$ cat src/rtl/axis_s2mm_framer.sv
// -----------------------------------------------------------------------------
// axis_s2mm_framer
//
// Takes 128-bit sample beats from the weighting multiplier on AXI-Stream and
// forwards them to the S2MM DMA channel, cut into frames of a programmable
// beat count. tlast is generated when the frame length is reached or when the
// upstream marks an early end with s_axis_tlast. A 2-entry buffer absorbs DMA
// backpressure, so s_axis_tready depends only on registered state. Dropping
// enable lets the current frame finish before the block returns to idle.
//
// Ports
//   clk            clock, all logic on the rising edge
//   rst            asynchronous, active-high reset
//   enable         run request; low = finish current frame, then stop
//   frame_len      beats per frame, sampled at each frame start (0 -> 1)
//   s_axis_tdata   upstream beat data
//   s_axis_tvalid  upstream beat valid
//   s_axis_tlast   upstream end-of-frame (forces an early frame end)
//   s_axis_tready  framer can accept a beat
//   m_axis_tdata   beat to S2MM
//   m_axis_tkeep   byte enables, all ones while m_axis_tvalid is high
//   m_axis_tlast   last beat of a frame
//   m_axis_tvalid  output beat valid
//   m_axis_tready  S2MM accepts the beat
//   frame_count    frames completed downstream, wraps
//   busy           not idle, or beats still buffered
// -----------------------------------------------------------------------------
module axis_s2mm_framer #(
  parameter int DATA_W = 128,
  parameter int KEEP_W = DATA_W / 8,
  parameter int LEN_W  = 16
) (
  input  logic              clk,
  input  logic              rst,
  input  logic              enable,
  input  logic [LEN_W-1:0]  frame_len,
  input  logic [DATA_W-1:0] s_axis_tdata,
  input  logic              s_axis_tvalid,
  input  logic              s_axis_tlast,
  output logic              s_axis_tready,
  output logic [DATA_W-1:0] m_axis_tdata,
  output logic [KEEP_W-1:0] m_axis_tkeep,
  output logic              m_axis_tlast,
  output logic              m_axis_tvalid,
  input  logic              m_axis_tready,
  output logic [LEN_W-1:0]  frame_count,
  output logic              busy
);

  typedef enum logic [1:0] {
    IDLE = 2'd0,
    RUN  = 2'd1,
    STOP = 2'd2
  } state_t;

  state_t             state_q, state_d;
  logic [LEN_W-1:0]   len_q;
  logic [LEN_W-1:0]   beat_cnt;
  logic [LEN_W-1:0]   beat_cnt_d;
  logic [LEN_W-1:0]   len_load;

  // Buffer: each entry holds {last, data}.
  logic [DATA_W:0]    mem [2];
  logic               wr_ptr, rd_ptr;
  logic [1:0]         count;
  logic [DATA_W:0]    head;

  logic               push, pop, last_gen;

  // ---------------------------------------------------------------------------
  // Handshakes and frame boundary detection
  // ---------------------------------------------------------------------------
  assign s_axis_tready = ((state_q == RUN) || (state_q == STOP)) && (count != 2'd2);
  assign push          = s_axis_tvalid && s_axis_tready;
  assign pop           = m_axis_tvalid && m_axis_tready;
  assign last_gen      = s_axis_tlast || (beat_cnt == (len_q - LEN_W'(1)));
  assign len_load      = (frame_len == '0) ? LEN_W'(1) : frame_len;

  always_comb begin
    beat_cnt_d = beat_cnt;
    if (push) begin
      beat_cnt_d = last_gen ? '0 : beat_cnt + LEN_W'(1);
    end
  end

  // ---------------------------------------------------------------------------
  // Control FSM
  // ---------------------------------------------------------------------------
  // The RUN exit uses the post-handshake beat count so a beat accepted in the
  // same cycle enable drops is accounted for: if it closes the frame we go
  // straight to IDLE, otherwise STOP waits for the frame's last beat.
  always_comb begin
    state_d = state_q;
    case (state_q)
      IDLE: if (enable) state_d = RUN;
      RUN: begin
        if (!enable) state_d = (beat_cnt_d == '0) ? IDLE : STOP;
      end
      STOP: if (push && last_gen) state_d = IDLE;
      default: state_d = IDLE;
    endcase
  end

  // NOTE: sequential state uses non-blocking assignments so every register
  // samples the pre-edge values of the others, independent of block order.
  always_ff @(posedge clk or posedge rst) begin
    if (rst) begin
      state_q  <= IDLE;
      len_q    <= LEN_W'(1);
      beat_cnt <= '0;
    end else begin
      state_q  <= state_d;
      beat_cnt <= beat_cnt_d;
      if ((state_q == IDLE) && enable) begin
        len_q <= len_load;
      end else if (push && last_gen) begin
        len_q <= len_load;
      end
    end
  end

  // ---------------------------------------------------------------------------
  // 2-entry buffer
  // ---------------------------------------------------------------------------
  // NOTE: the storage array is deliberately not reset; an entry is only ever
  // observed while count says it is occupied, and outputs are gated by valid.
  always_ff @(posedge clk) begin
    if (push) begin
      mem[wr_ptr] <= {last_gen, s_axis_tdata};
    end
  end

  always_ff @(posedge clk or posedge rst) begin
    if (rst) begin
      wr_ptr <= 1'b0;
      rd_ptr <= 1'b0;
      count  <= 2'd0;
    end else begin
      if (push) wr_ptr <= ~wr_ptr;
      if (pop)  rd_ptr <= ~rd_ptr;
      case ({push, pop})
        2'b10:   count <= count + 2'd1;
        2'b01:   count <= count - 2'd1;
        default: count <= count;
      endcase
    end
  end

  assign head          = mem[rd_ptr];
  assign m_axis_tvalid = (count != 2'd0);
  assign m_axis_tdata  = m_axis_tvalid ? head[DATA_W-1:0] : '0;
  assign m_axis_tlast  = m_axis_tvalid && head[DATA_W];
  assign m_axis_tkeep  = {KEEP_W{m_axis_tvalid}};

  // ---------------------------------------------------------------------------
  // Status
  // ---------------------------------------------------------------------------
  always_ff @(posedge clk or posedge rst) begin
    if (rst) begin
      frame_count <= '0;
    end else if (pop && m_axis_tlast) begin
      frame_count <= frame_count + LEN_W'(1);
    end
  end

  assign busy = (state_q != IDLE) || (count != 2'd0);

endmodule
$ cat config.mk
export PLATFORM = ihp-sg13g2
export DESIGN_NAME = axis_s2mm_framer
export DESIGN_NICKNAME = d
export VERILOG_FILES = /design/src/rtl/axis_s2mm_framer.sv
export SDC_FILE = /design/constraint.sdc
export NUM_CORES = 1
export LEC_CHECK = 0
export BUFFER_PORTS_ARGS = -buffer_cell sg13g2_buf_2
export CAP_MARGIN = 10
export CORE_ASPECT_RATIO = 0.6
export CORE_MARGIN = 20
export CORE_UTILIZATION = 50
export CTS_CLUSTER_DIAMETER = 60
export CTS_CLUSTER_SIZE = 7
export DETAILED_ROUTE_END_ITERATION = 6
export PLACE_DENSITY = 0.89
export SLEW_MARGIN = 20
export SYNTH_ARGS = -nofsm -noshare
export SYNTH_HDL_FRONTEND = slang
export SYNTH_SLANG_ARGS = --single-unit
$ cat constraint.sdc
create_clock -name clk -period 1.78 [get_ports clk]
set_clock_uncertainty 0.05 [all_clocks]
set_input_delay 0 -clock clk [delete_from_list [all_inputs] [get_ports clk]]
set_output_delay 0 -clock clk [all_outputs]
set_load 0.01 [all_outputs]
# Yosys cells after proc, flatten, opt, wreduce, memory -nomap -nowiden
# Memory sizes are Yosys's and may differ from the RTL's.
# Index checks and enable logic that the tools add are counted.
dict set report word_totals {
  reg_bits 54
  latchBits 0
  mem_bits_rw 258
  romBits 0
  input_bits 150
  output_inout_bits 164
  elab_cells 56
  memories 1
}
# name depth word_bits read_ports rd_clocked_by_memory_dff wr line_no
set mem_list {}
lappend mem_list {mem 2 129 1 0 1 63} ;# logic [DATA_W:0] mem [2];
dict set report classes {
  n_addsub 5
  n_mul 0
  n_div 0
  magnitude_cmp 0
  n_eq_ne 9
  shifts 0
  n_mux 14
  bitwise 2
  n_reduce_logical 18
}
# op count
set op_table {}
lappend op_table {{128-bit 2-to-1 mux} 1}
lappend op_table {{16-bit 2-to-1 mux} 5}
lappend op_table {{16-bit by 1-bit adder with 16-bit output, second input constant} 2}
lappend op_table {{16-bit zero test} 2}
lappend op_table {{16-bit equality test} 1}
lappend op_table {{16-bit by 1-bit subtractor with 16-bit output, second input constant} 1}
lappend op_table {{2-bit 2-to-1 mux} 4}
lappend op_table {{2-bit nonzero test} 4}
lappend op_table {{1-bit logical AND} 7}
lappend op_table {{2-bit != test, second input constant} 3}
lappend op_table {{2-bit one-hot mux with 3 select lines} 1}
lappend op_table {{2-bit by 1-bit equality test with 1-bit output, second input constant} 2}
lappend op_table {{2-bit equality test, second input constant} 2}
lappend op_table {{2-bit one-hot mux with 2 select lines} 1}
lappend op_table {{1-bit logical OR} 3}
lappend op_table {{3-bit AND reduction} 1}
lappend op_table {{2-bit by 1-bit adder with 2-bit output, second input constant} 1}
lappend op_table {{2-bit zero test} 1}
lappend op_table {{1-bit 2-to-1 mux} 2}
lappend op_table {{2-bit by 1-bit != test with 1-bit output, second input constant} 1}
lappend op_table {{1-bit NOT} 2}
lappend op_table {{2-bit by 1-bit subtractor with 2-bit output, second input constant} 1}

# Depth between registers and ports, before layout
dict set report logic_depth {
  ltp_word 9
  depth_mapped 11
  depth_no_buf 7
}

# Worst setup path after synthesis
# No wires, ideal clock.
dict set report synth_path {
  path_type {register -> register}
  startpoint {register len_q[3]}
  endpoint {register beat_cnt[10]}
  setup_time_ns 0.120
  arrival_time_ns 1.561
  required_ns 1.610
  setup_slack_ns 0.049
  stages_incl_launch_ff 11
  n_path_buf 3
  synth_period_minus_slack_ns 1.731
  path_cell_list {dfrbpq_1 -> buf_8 -> or4_1 -> nor4_1 -> mux2_1 -> or4_1 -> or4_1 -> buf_4 -> a21oi_2 -> buf_8 -> nor2_1}
}
dict set report synth_between {
  elab_chain_cells 5
}
# item line_no
set synth_lines {}
lappend synth_lines {{start: declaration} 57} ;# logic [LEN_W-1:0] len_q;
lappend synth_lines {{start signal: assignment} 115} ;# len_q <= len_load;
lappend synth_lines {{start signal: assignment} 117} ;# len_q <= len_load;
lappend synth_lines {{16-bit by 1-bit subtractor with 16-bit output} 76} ;# assign last_gen = s_axis_tlast || (beat_cnt == (len_q - LEN_W'(1)));
lappend synth_lines {{16-bit equality test} 76}
lappend synth_lines {{1-bit logical OR} 76}
lappend synth_lines {{16-bit 2-to-1 mux} 82} ;# beat_cnt_d = last_gen ? '0 : beat_cnt + LEN_W'(1);
lappend synth_lines {{16-bit 2-to-1 mux} 81} ;# if (push) begin
lappend synth_lines {{named net beat_cnt_d[10]} 59} ;# logic [LEN_W-1:0] beat_cnt_d;
lappend synth_lines {{end signal: assignment} 113} ;# beat_cnt <= beat_cnt_d;
lappend synth_lines {{end: declaration} 58} ;# logic [LEN_W-1:0] beat_cnt;
# The timed path passes the listed nets, and every way through them passes these cells.
# A chain may end at the register's enable or synchronous reset.

# Worst setup path in the final report
dict set report layout_path {
  startpoint {register len_q[6]}
  endpoint {register len_q[10]}
}
dict set report layout_between {
  elab_chain_cells 5
}
# item line_no
set layout_lines {}
lappend layout_lines {{16-bit by 1-bit subtractor with 16-bit output} 76}
lappend layout_lines {{16-bit equality test} 76}
lappend layout_lines {{1-bit logical OR} 76}
lappend layout_lines {{1-bit logical AND} 116} ;# end else if (push && last_gen) begin
lappend layout_lines {{2-bit nonzero test (no line)} --}
# No other way between the ends.

==> reports/metrics.yaml <==
outcome:
  run_status: "finished with violations"
  violations_in_the_final_reports: "setup timing"
cells_and_area:
  mostFrequentLayoutCells: "349 x sg13g2_buf_2, 311 x sg13g2_dfrbpq_1, 263 x sg13g2_mux2_1"
  mostFrequentLayoutCell: "sg13g2_buf_2"
  ff_latch_area_mm2: 0.0153
  layout.core_utilization: 0.703
  area_of_combinational_cells_with_multiple_inputs_mm2: 0.0109
  layout-area-overhead-vs-synth_pct: 38.3
  filler_cell_count: 2075
  num_antenna_cells: 0
  nNetsFinal: 2328
  drive_above_1_share: 0.208
  final_cells: 2182
placed_design:
  post-place-cells: 1967
  number_of_buffers_inserted_by_port_buffering: 313
  total_half_perimeter_wirelength_after_legalization_and_detailed_placement_um: 47300
  dp_worst_setup_slack_ns: -0.0666
  finalWeightedCongestion: 0.595
clock_network:
  htree_levels: 3
  tritoncts: "built"
  clock-sinks: 312
  clk_latency_ns: 0.27
  cts.root.buffer_cell: "sg13g2_buf_16"
  cts-buffers-inserted: 54
  clockBufferDepth: 3
  cts_clock_pin_slew_for_the_worst_setup_and_hold_paths_ns: 0.03
floorplanning:
  floorplan.core_area_mm2: 0.0534
  taps: 0
  design.die.area_mm2: 0.0751
  io-pin-count: 314
  floorplan.initialDensity: 0.508
  rows: 47
  die_height_um: 220
  die_width_um: 341
grt:
  grt.metal4_usage: 0.00717
  globalRoute.totalOverflow: 0
  grt_pass1_vias: 13300
  grt_first_pass_wirelength_um: 103000
  grt-busiest-layer: "Metal2"
  metal2_usage: 0.306
  grt_start_max_net_pins: 9
  grt_antenna_before_repair: 0
  grt_use_metal3: 0.175
  global_route.usage.total: 0.118
pwr:
  fin_total_pwr_mw: 33.0
  cellLeakagePower_nw: 1360
  power.ir.vdd_worst_uv: 7750
  power_density_mw_per_mm2: 878
worst_setup_path:
  worst_setup_path_end_kind: "register"
  reg2regPathDepth: 9
  cp_max_fo: 8
  rrSetupSlack_ns: -0.06
  startpoint_type: "register"
  worst_ep_arrival_time_ns: 1.93
  cp-startpoint: "len_q[6]$_DFFE_PP0P_"
  r2r_end: "len_q[10]$_DFFE_PP0P_"
  timing_worst_setup_path_type: "reg -> reg"
  worst-endpoint-required_ns: 1.88
  reg2reg_from: "len_q[6]$_DFFE_PP0P_"
routing:
  detail_route.vias_per_cell: 5.87
  detailedRoute.firstIterationViolations: 719
  drt-pass1-iter-count: 5
  num_vias: 12800
  finalWirelength_um: 70600
  wl_metal3_um: 29000
  wl_metal2_um: 37900
  metal4WireLength_um: 3680
  route.detailed.drc: 0
  detail_route.wl_per_cell_um: 32.3
  ant_nets: 0
logic_synthesis:
  netlist.area_leader.share: 0.563
  synthesis.area_mm2: 0.0271
  synth.ff_latch_count: 312
  post_synth_num_cell_types: 32
  post_synth_main_area_contributors: "sg13g2_dfrbpq_1 56%, sg13g2_mux2_1 18%, sg13g2_nand2b_1 4.6%"
  ys_dominant_reg_cell: "sg13g2_dfrbpq_1"
  syn_area_per_cell_um2: 20.0
  synth.largest_area_cell: "sg13g2_dfrbpq_1"
  synth_cells: 1358
  synth.yosys.warnings: 1
  ys_seq_area_frac: 0.563
sta:
  post-route-period-util: 1.03
  count_of_endpoints_failing_setup_in_the_final_report: 19
  hold_viol_final: 0
  final_critical_path_setup_slack_ns: -0.0585
  max_fanout_violation_count: 0
  layout_min_cycle_time_ns: 1.84
  tightestPinTransition_ns: 0.353
  maximum_clock_frequency_mhz: 544
  finalHoldWorstSlack_ns: 0.0402
  relative_slew_slack: 0.859
  rsz0062_at_grt: "true"
  finalMaxSlewViolations: 0
min_path:
  worst_hold_path_type: "in -> async"
run:
  max_cap_violations: 0
## synth_stat cells, types with 4 or more instances
master / instances
sg13g2_dfrbpq_1: 312
sg13g2_mux2_1: 263
sg13g2_nand2_1: 142
sg13g2_nand2b_1: 138
sg13g2_a21oi_1: 135
sg13g2_buf_1: 106
sg13g2_nand3_1: 62
sg13g2_xnor2_1: 25
sg13g2_nor2_1: 22
sg13g2_xor2_1: 17
sg13g2_a22oi_1: 16
sg13g2_nor4_1: 14
sg13g2_and2_1: 11
sg13g2_nor2b_1: 11
sg13g2_nor3_1: 11
sg13g2_buf_2: 10
sg13g2_inv_1: 9
sg13g2_nand4_1: 9
sg13g2_o21ai_1: 6
sg13g2_or2_1: 6
sg13g2_a221oi_1: 5
sg13g2_buf_4: 5
sg13g2_or4_1: 5
sg13g2_a21o_1: 4
## critical path: stages, from the launching register on
cell             delay (ns)
sg13g2_dfrbpq_1        0.21
sg13g2_or4_1           0.21
sg13g2_buf_1           0.10
sg13g2_nor4_2          0.15
sg13g2_mux2_1          0.19
sg13g2_or4_1           0.19
sg13g2_nor4_2          0.22
sg13g2_buf_4           0.19
sg13g2_nand3_1         0.13
sg13g2_nand3_1         0.08
## cell type report
| type | instances | area share |
|---|---|---|
| Multi-Input combinational cell | 913 | 0.291 |
| Timing Repair Buffer | 630 | 0.181 |
| Tie cell | 258 | 0.0499 |
| Sequential cell | 312 | 0.407 |
| Clock buffer | 57 | 0.0689 |
| Clock inverter | 3 | 0.000435 |
| Inverter | 9 | 0.00131 |
## flip-flops by register name, summed over array words and instances, names as in the netlist
| register | count |
|---|---|
| rd_ptr | 1 |
| frame_count | 16 |
| wr_ptr | 1 |
| mem | 258 |
| beat_cnt | 16 |
| count | 2 |
| len_q | 16 |
| state_q | 2 |
## what timing repair did
action	in CTS	in global routing
hold buffers	147	0
setup buffers	1	8
gates resized for setup	14	53
pin swaps	0	39
hold endpoints to repair	281	0
endpoints found under the setup margin	47	65
## report_power, final
group	total [mW]	switching (mW)	internal (mW)
Clock	6.95	2.29	4.66
Sequential	15.4	1.37	14.0
Combinational	10.7	5.29	5.37
## through the flow
| step | area [um2] | setup TNS (ns) |
|---|---|---|
| 4_1_cts | 37300 | 0 |
| 2_1_floorplan | 29000 | 0 |
| 3_3_place_gp | 32200 | 0 |
| 6_report | 37500 | -0.327 |
| 3_5_place_dp | 32200 | -0.281 |
| 5_1_grt | 37500 | -2.26 |
## how the worst max path moves through the flow
stage	depth (start not counted)	slack (ns)	end
3_5_place_dp	9	-0.07	len_q[15]$_DFFE_PP0P_
6_report	9	-0.06	len_q[10]$_DFFE_PP0P_
5_1_grt	11	-0.12	beat_cnt[0]$_DFF_PP0_
3_3_place_gp	9	0.04	len_q[15]$_DFFE_PP0P_
4_1_cts	9	0.005	m_axis_tdata[53]
2_1_floorplan	10	0.05	beat_cnt[10]$_DFF_PP0_
## routing by layer
metal   vias to the layer above  part of all wire
Metal2                     6022              0.54
Metal3                      510              0.41
Metal4                        4             0.052
Metal5                        -           0.00043
Metal1                     6283                 -
## logic make-up (layout without fill, tap and decap cells)
| group | after synthesis | count (layout) | share of synthesized area |
|---|---|---|---|
| DFF | 312 | 312 | 0.563 |
| buffers and inverters | 132 | 699 | 0.0379 |
| and+or+nand+nor | 441 | 441 | 0.142 |
| AOI/OAI and AO/OA | 167 | 167 | 0.0586 |
| muxes | 263 | 263 | 0.176 |
| other | 1 | 258 | 0.000267 |
| xor gates and xnor gates | 42 | 42 | 0.0225 |
(Power assumes the default switching activity.)
